===== src/rtl/id_ex_operand_stage.sv =====
// ID/EX operand stage: registers a decoded instruction, maps ALUOp/opcode to an
// ALU select, and resolves EX/MEM and MEM/WB forwarding onto the A/B operands.
module id_ex_operand_stage #(
  parameter int WIDTH = 64
) (
  input  logic             clk,
  input  logic             rst_n,
  input  logic             in_valid,
  output logic             in_ready,
  input  logic [1:0]       alu_op,
  input  logic [10:0]      opcode,
  input  logic             alu_src,
  input  logic [4:0]       rs1,
  input  logic [4:0]       rs2,
  input  logic [4:0]       rd,
  input  logic [WIDTH-1:0] rs1_data,
  input  logic [WIDTH-1:0] rs2_data,
  input  logic [WIDTH-1:0] imm,
  input  logic             flush,
  input  logic             out_ready,
  input  logic             exm_wr_en,
  input  logic [4:0]       exm_rd,
  input  logic [WIDTH-1:0] exm_result,
  input  logic             wb_wr_en,
  input  logic [4:0]       wb_rd,
  input  logic [WIDTH-1:0] wb_result,
  output logic             out_valid,
  output logic [WIDTH-1:0] alu_a,
  output logic [WIDTH-1:0] alu_b,
  output logic [3:0]       alu_sel,
  output logic [WIDTH-1:0] store_data,
  output logic [4:0]       ex_rd,
  output logic             illegal
);

  typedef enum logic {
    EMPTY = 1'b0,
    FULL  = 1'b1
  } state_t;

  localparam logic [10:0] OPC_ADD = 11'b10001011000;
  localparam logic [10:0] OPC_SUB = 11'b11001011000;
  localparam logic [10:0] OPC_AND = 11'b10001010000;
  localparam logic [10:0] OPC_ORR = 11'b10101010000;

  localparam logic [3:0] SEL_AND = 4'b0000;
  localparam logic [3:0] SEL_OR  = 4'b0001;
  localparam logic [3:0] SEL_ADD = 4'b0010;
  localparam logic [3:0] SEL_SUB = 4'b0110;
  localparam logic [3:0] SEL_BAD = 4'b1111;

  localparam logic [4:0] XZR = 5'd31;

  state_t           state;
  logic [3:0]       held_sel;
  logic             held_src;
  logic [4:0]       held_rs1;
  logic [4:0]       held_rs2;
  logic [4:0]       held_rd;
  logic [WIDTH-1:0] held_rs1_data;
  logic [WIDTH-1:0] held_rs2_data;
  logic [WIDTH-1:0] held_imm;
  logic             held_illegal;

  logic [3:0]       dec_sel;
  logic             dec_illegal;
  logic             capture;
  logic [WIDTH-1:0] fwd_a;
  logic [WIDTH-1:0] fwd_b;

  // NOTE: every always_comb output gets a default first so no path leaves it
  // unassigned; otherwise synthesis infers a latch.
  always_comb begin
    dec_sel     = SEL_BAD;
    dec_illegal = 1'b1;
    unique case (alu_op)
      2'b00: begin
        dec_sel     = SEL_ADD;
        dec_illegal = 1'b0;
      end
      2'b01: begin
        dec_sel     = SEL_SUB;
        dec_illegal = 1'b0;
      end
      2'b10: begin
        dec_illegal = 1'b0;
        case (opcode)
          OPC_ADD: dec_sel = SEL_ADD;
          OPC_SUB: dec_sel = SEL_SUB;
          OPC_AND: dec_sel = SEL_AND;
          OPC_ORR: dec_sel = SEL_OR;
          default: begin
            dec_sel     = SEL_BAD;
            dec_illegal = 1'b1;
          end
        endcase
      end
      default: begin
        dec_sel     = SEL_BAD;
        dec_illegal = 1'b1;
      end
    endcase
  end

  // EX/MEM is the younger producer, so it is checked first; XZR is never forwarded.
  function automatic logic [WIDTH-1:0] forward(
    input logic [4:0]       rs,
    input logic [WIDTH-1:0] held,
    input logic             e_en,
    input logic [4:0]       e_rd,
    input logic [WIDTH-1:0] e_res,
    input logic             w_en,
    input logic [4:0]       w_rd,
    input logic [WIDTH-1:0] w_res
  );
    if (rs == XZR)                  return held;
    else if (e_en && (e_rd == rs))  return e_res;
    else if (w_en && (w_rd == rs))  return w_res;
    else                            return held;
  endfunction

  assign fwd_a = forward(held_rs1, held_rs1_data, exm_wr_en, exm_rd, exm_result,
                         wb_wr_en, wb_rd, wb_result);
  assign fwd_b = forward(held_rs2, held_rs2_data, exm_wr_en, exm_rd, exm_result,
                         wb_wr_en, wb_rd, wb_result);

  assign out_valid  = (state == FULL);
  assign in_ready   = !out_valid || out_ready;
  assign capture    = in_valid && in_ready;

  assign alu_a      = fwd_a;
  assign store_data = fwd_b;
  assign alu_b      = held_src ? held_imm : fwd_b;
  assign alu_sel    = held_sel;
  assign ex_rd      = held_rd;
  assign illegal    = held_illegal;

  // NOTE: state is updated with non-blocking assignments so every register
  // samples its inputs from before the edge, independent of statement order.
  always_ff @(posedge clk or negedge rst_n) begin
    if (!rst_n) begin
      state         <= EMPTY;
      held_sel      <= SEL_AND;
      held_src      <= 1'b0;
      held_rs1      <= '0;
      held_rs2      <= '0;
      held_rd       <= '0;
      held_rs1_data <= '0;
      held_rs2_data <= '0;
      held_imm      <= '0;
      held_illegal  <= 1'b0;
    end else if (flush) begin
      // Squash wins over a simultaneous capture; the incoming instruction is dropped.
      state        <= EMPTY;
      held_illegal <= 1'b0;
    end else if (capture) begin
      state         <= FULL;
      held_sel      <= dec_sel;
      held_src      <= alu_src;
      held_rs1      <= rs1;
      held_rs2      <= rs2;
      held_rd       <= rd;
      held_rs1_data <= rs1_data;
      held_rs2_data <= rs2_data;
      held_imm      <= imm;
      held_illegal  <= dec_illegal;
    end else if (out_ready) begin
      state <= EMPTY;
    end
  end

endmodule


===== config.mk =====
export PLATFORM = asap7
export DESIGN_NAME = id_ex_operand_stage
export DESIGN_NICKNAME = d
export VERILOG_FILES = /design/src/rtl/id_ex_operand_stage.sv
export SDC_FILE = /design/constraint.sdc
export NUM_CORES = 1
export LEC_CHECK = 0
export ABC_AREA = 1
export BUFFER_PORTS_ARGS = -buffer_cell BUFx4_ASAP7_75t_R
export CORE_MARGIN = 1
export CORE_UTILIZATION = 29
export CORNER = BC
export CTS_CLUSTER_DIAMETER = 15
export DETAILED_ROUTE_END_ITERATION = 10
export GPL_ROUTABILITY_DRIVEN = 0
export PLACE_DENSITY_LB_ADDON = 0.1
export SYNTH_ARGS = -nofsm -noshare
export SYNTH_HDL_FRONTEND = slang
export SYNTH_SLANG_ARGS = --single-unit

===== constraint.sdc =====
# times in ps, capacitances in fF
create_clock -name clk -period 200 [get_ports clk]
set_input_delay 20 -clock clk [delete_from_list [all_inputs] [get_ports clk]]
set_output_delay 20 -clock clk [all_outputs]
set_load 10 [all_outputs]

## After elaboration in Yosys (flattened, before gate mapping)

Index checks and enable logic that the tools add are counted.

- Memory bits (writable): 0
- Output and inout port bits: 204
- Bits in read-only memories: 0
- Memories: 0
- Register bits after elaboration: 214
- Bits in latches: 0
- Input bits: 366
- Logic and storage cells: 52

- Mux-type cells: 16
- Add/sub/neg operators: 0
- Shift operators: 0
- Reductions and logical operators: 13
- Equality and inequality tests: 12
- $lt $le $gt $ge: 0
- Multiply operators: 0
- Bitwise logic cells: 1
- Div/mod/pow operators: 0

Operator list:

| operator | number |
|---|---|
| $mux 64 | 7 |
| $eq 11x11->1 const B | 4 |
| $eq 5x5->1 | 4 |
| $pmux 4 s4 | 1 |
| $pmux 4 s3 | 1 |
| $eq 5x5->1 const B | 2 |
| $mux 1 | 6 |
| $logic_and 1x1->1 | 5 |
| $reduce_or 4->1 | 1 |
| $reduce_bool 3->1 | 1 |
| $eq 2x1->1 const B | 1 |
| $eq 2x2->1 const B | 1 |
| $logic_not 2->1 | 1 |
| $pmux 1 s2 | 1 |
| $reduce_and 2->1 | 1 |
| $reduce_bool 2->1 | 1 |
| $reduce_or 2->1 | 1 |
| $logic_not 1->1 | 1 |
| $logic_or 1x1->1 | 1 |
| $not 1->1 | 1 |

## Logic depth before layout (Yosys ltp)

Gate-level depths: netlist (run 1).

- Depth after elaboration: 6
- Mapped depth: 10
- Mapped depth without buffers: 8

## Least setup slack after synthesis (run 1)

OpenSTA, ideal clock, no wires.

- Kind: reg2out
- Start point: reg held_rs2[4]
- End point: out alu_b[10]
- Setup slack: -33.8 ps
- Data arrival time: 213.8 ps
- Required time: 180.0 ps
- Buffers on the path: 1
- Stages on the path, launching flop included: 10
- Cell sequence: DFFASRHQNx1 -> XOR2x2 -> NAND2x1 -> NOR2x1 -> NAND2x2 -> BUFx6f -> OAI21x1 -> NAND2x1 -> NAND2x1 -> AOI21x1

- Cells in the longest elaborated chain, start to end: 6
- Elaborated cells between the ends (all ways): 9
- Classes of those cells: 3 x eq/ne; 4 x mux; 2 x reduce/logical

RTL lines:

| what | RTL line | text |
|---|---|---|
| start: declaration | 58 | `logic [4:0] held_rs2;` |
| start signal: assignment | 161 | `held_rs2 <= rs2;` |
| $eq 5x5->1 | 118 | `else if (w_en && (w_rd == rs)) return w_res;` |
| $logic_and 1x1->1 | 118 |  |
| $mux 64 | 118 |  |
| $mux 64 | 117 | `else if (e_en && (e_rd == rs)) return e_res;` |
| $mux 64 (*) | 116 | `if (rs == XZR) return held;` |
| $mux 64 (*) | 133 | `assign alu_b = held_src ? held_imm : fwd_b;` |
| end: declaration | 29 | `output logic [WIDTH-1:0] alu_b,` |

Every way passes the cells marked *; elsewhere a longest branch is shown, timed or not.

## Worst setup path in the final report (run 1)

- Start point: reg held_rs2[2]
- End point: out alu_b[61]

The elaborated chain is that of the path after synthesis.

==> results.tsv, run 1 <==
metric	value	unit
Synth area leaders	DFFASRHQNx1, NOR2x1, AO21x1	
P&R area growth vs syn	79.21	%
synthesized netlist cell count	1699	
Final ANT Viol Nets	0	
YS warnings	1	
first-pass GRT wire length	11.87	mm
Remaining DRCs	0	
share of cells above drive strength 1	52.86	%
Worst-path clk slew	13	ps
Main synth FF type	DFFASRHQNx1	
vias in the first global route	20400	
FF+latch count, synth	214	
total iterations of the first detailed-routing run	4	
post-route cell area	387.3	um^2
post-synth top area share	37.54	%
largest net degree at the start of global routing	45	
Setup CP Type	flop to output port	
Max Fclk	3.181	GHz
CP arrival	294	ps
status	finished with violations	
Slew @ Worst Pin	105.7	ps
Worst Reg-to-Reg Cells	10	
die width	29.30	um
Non-Filler Instances	3520	
initial DRC count	307	
Syn Area/Cell	0.1272	um^2
full die area	858.4	um^2
CTS tree	done	
# port buffers	569	
Synth area leader	DFFASRHQNx1	
clock sink total	214	
Post-Syn Area	216.1	um^2
CTS Buf Count	15	
worst hold-check path type	input pin to flop	
Period minus WS final	314.3	ps
asr flop ratio synth	100.0	%
FF-to-FF setup slack	-18	ps
number of H-tree levels	1	
M3 WL	3.919	mm
Rows	100	
I/O pin count	570	
routed wire length	8.502	mm
M2 wire length	3.251	mm
cell total after placement	2762	
drt wl/cell	2.415	um
Seq/Total Area, Yosys	37.54	%
n_diodes	0	
critical path required time	180	ps
Root Driver	BUFx8	
Max-Slew Margin vs Limit	66.97	%
CTS max path bufs	3	
area occupied by registers	81.12	um^2
Worst Setup Start Kind	flop	
Clock Latency Late Sink	64	ps
crit share post-route	157.2	%
Max-Cap Viols	0	
top cells by count, synth	NOR2x1, INVx1, DFFASRHQNx1	
CP Max Fanout	5	
Max Slew Vio Count	0	
worst hold slack	3.285	ps
dpl cell area	298.7	um^2
fin util	52.60	%
dpl ws	-48.49	ps
Filler Cells Inserted	4008	
Chip Height	29.30	um
leakage	259.7	nW
CP endpoint kind	output port	
area of the multi-input gates	121.0	um^2
via count	22080	
Max VDD drop	10.35	mV
WL M4	795	um
most frequent cell after synthesis	NOR2x1	
RSZ-0062 raised after global routing	true	
vias per inst	6.272	
final setup fails	366	
failing checks	setup timing	
Core ar.	736.3	um^2
fin nets	3628	
Pwr Density	20800	nW/um^2
Fin. Hold Viols	0	
total track usage	11.04	%
effective utilization at floorplan	29.35	%
Final HPWL DP	6.298	mm
clock skew	4.873	ps
Worst Slack Setup Final	-114.3	ps
worst hold stages	5	
GRT Residual Overflow	0	
Netlist cell types	25	
-- metal layers --
layer | track usage, % | vias to the layer above | part of all wire (%)
M4 | 3.751 | 388 | 9.4
M6 | 0 | 0 | 0
M5 | 4.348 | 2 | 6.3
M7 | 0 | - | 0
M1 | - | 8360 | -
M3 | 21.16 | 1261 | 46
M2 | 25.09 | 12070 | 38
-- logic make-up after synthesis --
kind of cell | count (synthesis) | share of synthesized area [%]
AND/OR/NAND/NOR | 514 | 21.04
other | 1 | 0.02024
buffers and inverters | 347 | 9.742
AO/OA/AOI/OAI | 603 | 30.18
XOR/XNOR | 20 | 1.484
flip-flops | 214 | 37.54
-- registers in the layout, indices dropped and copies added, names as in the netlist --
name,count
alu_sel,4
ex_rd,5
held_imm,64
held_rs1,5
held_rs1_data,64
held_rs2,5
held_rs2_data,64
held_src,1
illegal,1
out_valid,1
-- power breakdown --
part / switching [mW] / internal (mW) / total (mW)
registers: 0.259 / 1.63 / 1.89
clock network: 0.628 / 0.713 / 1.34
logic: 2.62 / 2.21 / 4.83
total: 3.51 / 4.55 / 8.05
-- critical path: stages, from the launching register on --
cell and delay, ps:
DFFASRHQNx1 52, XOR2x2 29, NAND3x1 14, NOR2x2 14, BUFx3 16, BUFx6f 15
BUFx12f 17, AOI21x1 10, NAND2x1 11, NAND2x1 15, AOI21x1 10, BUFx6f 19
-- final cells by class --
class | instances | area share [%]
clock buffer | 22 | 1.340
clock inverter | 2 | 0.04517
inverter | 217 | 2.594
multi-input combinational | 1137 | 31.25
sequential | 214 | 20.95
tap | 251 | 1.890
tie | 214 | 2.417
timing repair buffer | 1463 | 39.52
-- worst paths after layout --
| path | start | end |
|---|---|---|
| setup / recovery | held_rs2[2] | alu_b[61] |
| hold / removal | opcode[3] | alu_sel[0] |
| setup reg to reg | out_valid | held_rs2_data[40] |
| hold reg to reg | alu_sel[1] | alu_sel[1] |
| max in group asynchronous | rst_n | held_rs1_data[21] |
| min in group asynchronous | rst_n | held_rs1_data[46] |
-- cell usage in the layout (no fill, tap or decap), drive strengths merged, types with 65 or more instances in the layout --
cell type	netlist	final
AOI21	130	130
NOR2	283	283
NAND2	210	210
BUF	130	1485
OA21	65	65
INV	217	219
TIEHI	1	214
DFFASRHQN	214	214
OAI21	133	133
AO21	209	209
AOI22	66	66
-- repair_timing --
action	CTS	global route
pin swaps	48	115
resized for setup	467	256
setup buffers	14	41
endpoints found under the hold margin	242	107
setup endpoints to repair	192	267
gates cloned	9	30
hold buffers	563	107
-- metrics by stage --
step	total power, mW	setup TNS [ps]
after floorplan	4.464	-4661
after global placement	5.711	-7932
after detailed placement	5.713	-8407
after CTS	7.843	-21476
after global routing	8.288	-25849
final	8.054	-22131
No activity file was read; power rests on OpenSTA's default activity.
==> inputs of run 2 (changes only) <==
==> constraint.sdc (replaced) <==
# times in ps, capacitances in fF
create_clock -name clk -period 200 [get_ports clk]
set_input_delay 30 -clock clk [delete_from_list [all_inputs] [get_ports clk]]
set_output_delay 30 -clock clk [all_outputs]
set_load 10 [all_outputs]
==> run 2 against run 1 <==
The flow still finishes with violations (setup timing); first-iteration DRC count down 3.3%; combinational power down 4.8%; largest cell class unchanged; largest power group unchanged; die area unchanged.
==> results.tsv, run 2 (synthesis results as in run 1) <==
metric	value	unit	change
CP arrival	299	ps	was 294 ps
Setup CP Type	flop to output port		unchanged
full die area	858.4	um^2	unchanged
CP Cell Sequence	XOR2x2 > AND3x4 > NAND2x2 > BUFx6f > BUFx12f > BUFx12f > OA21x2 > AOI22x1 > BUFx6f		was XOR2x2 > NAND3x1 > NOR2x2 > BUFx3 > BUFx6f > BUFx12f > AOI21x1 > NAND2x1 > NAND2x1 > AOI21x1 > BUFx6f
clock skew	5.079	ps	was 4.873 ps
Sw Ratio	43.66	%	was 43.56%
Rows	100		unchanged
commonest non-fill, non-tap cell in the layout	BUFx2		unchanged
share of cells above drive strength 1	47.69	%	was 52.86%
CTS tree	done		unchanged
Worst-path clk slew	15	ps	was 13 ps
Fin. Hold Viols	0		unchanged
total track usage	10.70	%	was 11.04%
cell total after placement	2773		was 2762
P&R area growth vs syn	70.44	%	was 79.21%
Clock Latency Late Sink	64	ps	about the same
Critical-path top delay cell	DFFASRHQNx1		unchanged
GRT Residual Overflow	0		unchanged
Max VDD drop	9.866	mV	was 10.35 mV
Worst Slack Setup Final	-129.2	ps	was -114.3 ps
Core ar.	736.3	um^2	unchanged
RSZ-0062 raised after global routing	true		unchanged
Slew @ Worst Pin	93.90	ps	was 105.7 ps
worst hold-check path type	input pin to flop		unchanged
Max-Slew Margin vs Limit	70.65	%	was 66.97%
initial DRC count	297		was 307
Non-Filler Instances	3308		was 3520
Period minus WS final	329.2	ps	was 314.3 ps
Max-Cap Viols	0		unchanged
Chip Height	29.30	um	unchanged
Worst Path Buf+Inv	4		unchanged
fin nets	3415		was 3628
total power	7.846	mW	was 8.054 mW
vias in the first global route	19810		was 20400
final setup fails	192		was 366
die width	29.30	um	unchanged
status	finished with violations		unchanged
first-pass GRT wire length	11.52	mm	was 11.87 mm
clock sink total	214		unchanged
# port buffers	569		unchanged
CTS Buf Count	15		unchanged
CP endpoint kind	output port		unchanged
combinational power share	58.6	%	was 59.9%
Pwr Density	21300	nW/um^2	was 20800 nW/um^2
sequential power share	23.8	%	was 23.4%
effective utilization at floorplan	29.35	%	unchanged
Max Slew Vio Count	0		unchanged
I/O pin count	570		unchanged
most frequent cells in the layout	BUFx2, BUFx4, BUFx6f, NOR2x1		unchanged
Max Fclk	3.038	GHz	was 3.181 GHz
Final HPWL DP	6.294	mm	was 6.298 mm
Remaining DRCs	0		unchanged
Final ANT Viol Nets	0		unchanged
n_diodes	0		unchanged
total iterations of the first detailed-routing run	4		unchanged
largest registers	held_imm: 64 flops, held_rs1_data: 64 flops, held_rs2_data: 64 flops		unchanged
delay of the slowest cell on the worst path	50	ps	was 52 ps
Root Driver	BUFx8		unchanged
switching power	3.426	mW	was 3.508 mW
drt wl/cell	2.482	um	was 2.415 um
failing checks	setup timing		unchanged
CP Max Fanout	9		was 5
largest net degree at the start of global routing	51		was 45
vias per inst	6.349		was 6.272
CTS max path bufs	3		unchanged
routed wire length	8.211	mm	was 8.502 mm
via count	21000		was 22080
fin util	50.03	%	was 52.60%
critical path required time	170	ps	was 180 ps
CP top delay family	buffers and inverters		unchanged
setup_tns	-23173	ps	was -22131 ps
Internal Power	4.420	mW	was 4.546 mW
Worst Setup Start Kind	flop		unchanged
number of H-tree levels	1		unchanged
crit share post-route	164.6	%	was 157.2%
leakage	253.1	nW	was 259.7 nW
Clock Power Share	17.6	%	was 16.7%
## run 2: cell types whose count changed in the layout (fill, tap and decap cells not counted), moves of 5 or more
cell,change
BUFx2,-207
NOR2x1,+27
NOR2x2,-27
NAND2x1,+25
NAND2x2,-25
BUFx12f,-15
BUFx6f,+14
INVx2,-10
INVx1,+7
BUFx4f,-5
INVx3,+5
## run 2: worst reg2reg max path, stage delays in order (launching register included)
cell and delay [ps]:
DFFASRHQNx1 45, NOR2x1 15, INVx2 9, AND3x4 23, BUFx12f 16, BUFx3 20
BUFx6f 20, NOR2x1 18, AO21x1 13
## run 2: timing repair
| item | 4_1_cts | 5_1_grt |
|---|---|---|
| gates resized for setup | 375 | 235 |
| pin swaps | 19 | 84 |
| setup buffers | 12 | 36 |
| setup endpoints to repair | 192 | 227 |
| hold buffers | 438 | 0 |
| cloned | 2 | 25 |
| hold endpoints to repair | 233 | 0 |
## run 2: through the flow
stage                     area (um^2)  worst slack (ps)  hold WS [ps]
after detailed placement        301.0            -58.33         40.91
after global placement          301.0            -57.00         40.05
after floorplan                 227.1            -39.57         13.10
final                           368.3            -129.2         5.221
after CTS                       350.4            -128.1       0.07392
after global routing            368.3            -140.9         2.171
## run 2: final cells by class
| cell class | count | area, um^2 |
|---|---|---|
| Tie cell | 214 | 9.360 |
| Clock inverter | 3 | 0.2333 |
| Multi-Input combinational cell | 1137 | 118.1 |
| Sequential cell | 214 | 81.12 |
| Clock buffer | 22 | 5.365 |
| Tap cell | 251 | 7.319 |
| Timing Repair Buffer | 1250 | 136.9 |
| Fill cell | 4025 | 367.9 |
| Inverter | 217 | 9.944 |
## run 2: path summary, 6_finish.rpt
kind / from / slack [ps] / endpoint / depth (start not counted)
max: held_rs1[1] / -129 / alu_a[34] / 9
min: rs1_data[6] / 5 / held_rs1_data[6] / 4
max reg2reg: out_valid / 6 / held_imm[45] / 8
min reg2reg: alu_sel[1] / 42 / alu_sel[1] / 1
max in group asynchronous: rst_n / 150 / held_imm[19] / 3
min in group asynchronous: rst_n / 9 / held_rs1_data[49] / 3
## run 2: per-layer routing
metal	vias to the layer above	GRT usage [%]	wire [um]
M1	7935	-	-
M2	11400	25.54	3271
M3	1283	19.93	3651
M4	381	3.242	772
M5	4	4.089	514
M6	0	0	0
M7	-	0	0
## run 2: power by group through the flow
stage	sequential [mW]	clock, mW	combinational [mW]
after floorplan	1.86	0	2.61
after global placement	1.88	0	3.86
after detailed placement	1.88	0	3.86
after CTS	1.86	1.40	4.40
after global routing	1.88	1.45	4.74
final	1.87	1.38	4.60
==> inputs of run 3 (changes only) <==
--- a/config.mk
+++ b/config.mk
@@ -5,7 +5,7 @@
 export SDC_FILE = /design/constraint.sdc
 export NUM_CORES = 1
 export LEC_CHECK = 0
-export ABC_AREA = 1
+export ABC_AREA = 0
 export BUFFER_PORTS_ARGS = -buffer_cell BUFx4_ASAP7_75t_R
 export CORE_MARGIN = 1
 export CORE_UTILIZATION = 29
==> run 3 against run 2 <==
The flow still finishes with violations (setup timing); clock-buffer cell count is the same; first-iteration DRC count grew 55%; critical path depth stayed put; clock power up 7%; synthesized area increased by 4.0%; setup slack got worse by 6.4 ps; combinational power shrank 4%; critical endpoint is now alu_a[0]; largest power group unchanged.
==> results.tsv, run 3 <==
metric	value	unit	change
worst hold-check path type	input pin to asynchronous set/reset pin		was input pin to flop
synthesized netlist cell count	1580		was 1699
asr flop ratio synth	100.0	%	unchanged
effective utilization at floorplan	29.39	%	was 29.35%
Max Slew Vio Count	0		unchanged
Main synth FF type	DFFASRHQNx1		unchanged
commonest non-fill, non-tap cell in the layout	BUFx4		was BUFx2
Core ar.	764.4	um^2	was 736.3 um^2
fin nets	3094		was 3415
Netlist cell types	33		was 25
Final ANT Viol Nets	0		unchanged
CTS max path bufs	3		unchanged
number of H-tree levels	1		unchanged
WL M4	961	um	was 772 um
critical path required time	170	ps	about the same
Chip Height	29.83	um	was 29.30 um
RR Startpoint	out_valid		unchanged
# port buffers	569		unchanged
Max-Cap Viols	0		unchanged
Max Fclk	2.980	GHz	was 3.038 GHz
CTS Buf Count	15		unchanged
Final HPWL DP	6.945	mm	was 6.294 mm
largest net degree at the start of global routing	42		was 51
Worst Reg-to-Reg Cells	8		unchanged
CP arrival	306	ps	was 299 ps
Setup CP Type	flop to output port		unchanged
cell total after placement	2594		was 2773
Synth area leaders	DFFASRHQNx1, AO31x2, AO21x1		was DFFASRHQNx1, NOR2x1, AO21x1
share of cells above drive strength 1	60.53	%	was 47.69%
Seq/Total Area, Yosys	36.11	%	was 37.54%
clock skew	4.771	ps	was 5.079 ps
Period minus WS final	335.6	ps	was 329.2 ps
Syn Area/Cell	0.1422	um^2	was 0.1272 um^2
crit share post-route	167.8	%	was 164.6%
via count	21710		was 21000
die width	29.83	um	was 29.30 um
vias per inst	7.256		was 6.349
Remaining DRCs	0		unchanged
top cells by count, synth	AO21x1, DFFASRHQNx1, AND2x2		was NOR2x1, INVx1, DFFASRHQNx1
Clock Latency Late Sink	64	ps	about the same
I/O pin count	570		unchanged
most frequent cell after synthesis	AO21x1		was NOR2x1
first-pass GRT wire length	12.85	mm	was 11.52 mm
Fin. Hold Viols	0		unchanged
vias in the first global route	19760		was 19810
n_diodes	0		unchanged
routed wire length	9.359	mm	was 8.211 mm
full die area	890.0	um^2	was 858.4 um^2
leakage	218.9	nW	was 253.1 nW
most frequent cells in the layout	BUFx4, BUFx2, BUFx6f		was BUFx2, BUFx4, BUFx6f, NOR2x1
drt wl/cell	3.128	um	was 2.482 um
clock sink total	214		unchanged
P&R area growth vs syn	57.81	%	was 70.44%
Synth area leader	DFFASRHQNx1		unchanged
FF+latch count, synth	214		unchanged
final setup fails	219		was 192
Worst-path clk slew	14	ps	was 15 ps
Max-Slew Margin vs Limit	68.12	%	was 70.65%
post-synth top area share	36.11	%	was 37.54%
Worst Setup Start Kind	flop		unchanged
CP endpoint kind	output port		unchanged
initial DRC count	460		was 297
Slew @ Worst Pin	102.0	ps	was 93.90 ps
worst hold slack	1.898	ps	was 5.221 ps
FF-to-FF setup slack	-5	ps	was 6 ps
Non-Filler Instances	2992		was 3308
largest registers	held_imm: 64 flops, held_rs1_data: 64 flops, held_rs2_data: 64 flops		unchanged
Max VDD drop	8.857	mV	was 9.866 mV
Post-Syn Area	224.7	um^2	was 216.1 um^2
status	finished with violations		unchanged
Root Driver	BUFx8		unchanged
CTS tree	done		unchanged
M3 WL	4.191	mm	was 3.651 mm
Rows	102		was 100
total track usage	11.92	%	was 10.70%
RSZ-0062 raised after global routing	true		unchanged
CP Max Fanout	7		was 9
GRT Residual Overflow	0		unchanged
total iterations of the first detailed-routing run	6		was 4
failing checks	setup timing		unchanged
Worst Slack Setup Final	-135.6	ps	was -129.2 ps
Pwr Density	21570	nW/um^2	was 21300 nW/um^2
worst reg2reg endpoint	held_rs2_data[45]		was held_imm[45]
M2 wire length	3.585	mm	was 3.271 mm
YS warnings	1		unchanged
## run 3: power by group
| part | total [mW] | leakage, nW | switching (mW) | internal (mW) |
|---|---|---|---|---|
| sequential | 1.74 | 24.5 | 0.133 | 1.61 |
| combinational | 4.43 | 188 | 2.37 | 2.06 |
| clock | 1.47 | 5.98 | 0.638 | 0.834 |
| total | 7.65 | 219 | 3.14 | 4.51 |
## run 3: kinds of logic after synthesis
family,count (synthesis),share of synthesized area (%)
AO/OA/AOI/OAI,547,34.03
AND/OR/NAND/NOR,497,19.97
buffers and inverters,307,8.839
flip-flops,214,36.11
XOR/XNOR,14,1.032
other,1,0.01947
## run 3: what timing repair did
item,4_1_cts,5_1_grt
pin swaps,25,43
setup endpoints to repair,205,222
hold buffers,310,1
endpoints found under the hold margin,238,1
gates resized for setup,435,58
setup buffers,10,25
cloned,10,18
## run 3: routing by layer
layer  global-route usage [%]  vias to the layer above  part of all wire, %
M1                          -                     7669                    -
M2                      27.16                    11990                   38
M3                      22.73                     1632                   45
M4                      4.169                      409                   10
M5                      4.518                        8                  6.5
M6                     0.1869                        0                 0.16
M7                          0                        -                    0
## run 3: worst max path at each step
stage	from	endpoint	slack [ps]
after CTS	held_rs2[1]	alu_b[35]	-134
after floorplan	held_rs2[0]	alu_b[47]	-51
after detailed placement	held_rs2[2]	alu_b[6]	-69
after global placement	held_rs2[2]	alu_b[6]	-71
after global routing	held_rs1[1]	alu_a[0]	-142
final	held_rs1[1]	alu_a[0]	-136
## run 3: worst max-delay path, stage by stage, from the launching register on
cell and delay [ps]:
DFFASRHQNx1 50, BUFx3 19, AOI22x1 10, AND4x2 33, BUFx6f 20, BUFx8 26, AND3x1 20, AO31x2 18
AO22x2 17, BUFx6f 16
## run 3: through the flow
stage	util (%)	setup TNS (ps)	instance area, um^2	worst slack [ps]	power, mW
finish	46.38	-24210	354.5	-135.6	7.647
global route	46.38	-26332	354.5	-142.0	7.839
CTS	45.39	-24500	347.0	-134.2	7.591
detailed placement	39.93	-11891	305.2	-68.73	5.597
global placement	39.93	-11963	305.2	-71.48	5.597
floorplan	-	-8063	237.9	-50.92	4.386
## run 3: final cells by class
cell class,count,area (um^2)
clock buffer,22,5.890
timing repair buffer,1080,117.7
fill,3940,409.9
tap,256,7.465
multi-input combinational,1058,126.4
sequential,214,81.12
clock inverter,3,0.2333
tie,214,9.360
inverter,145,6.342
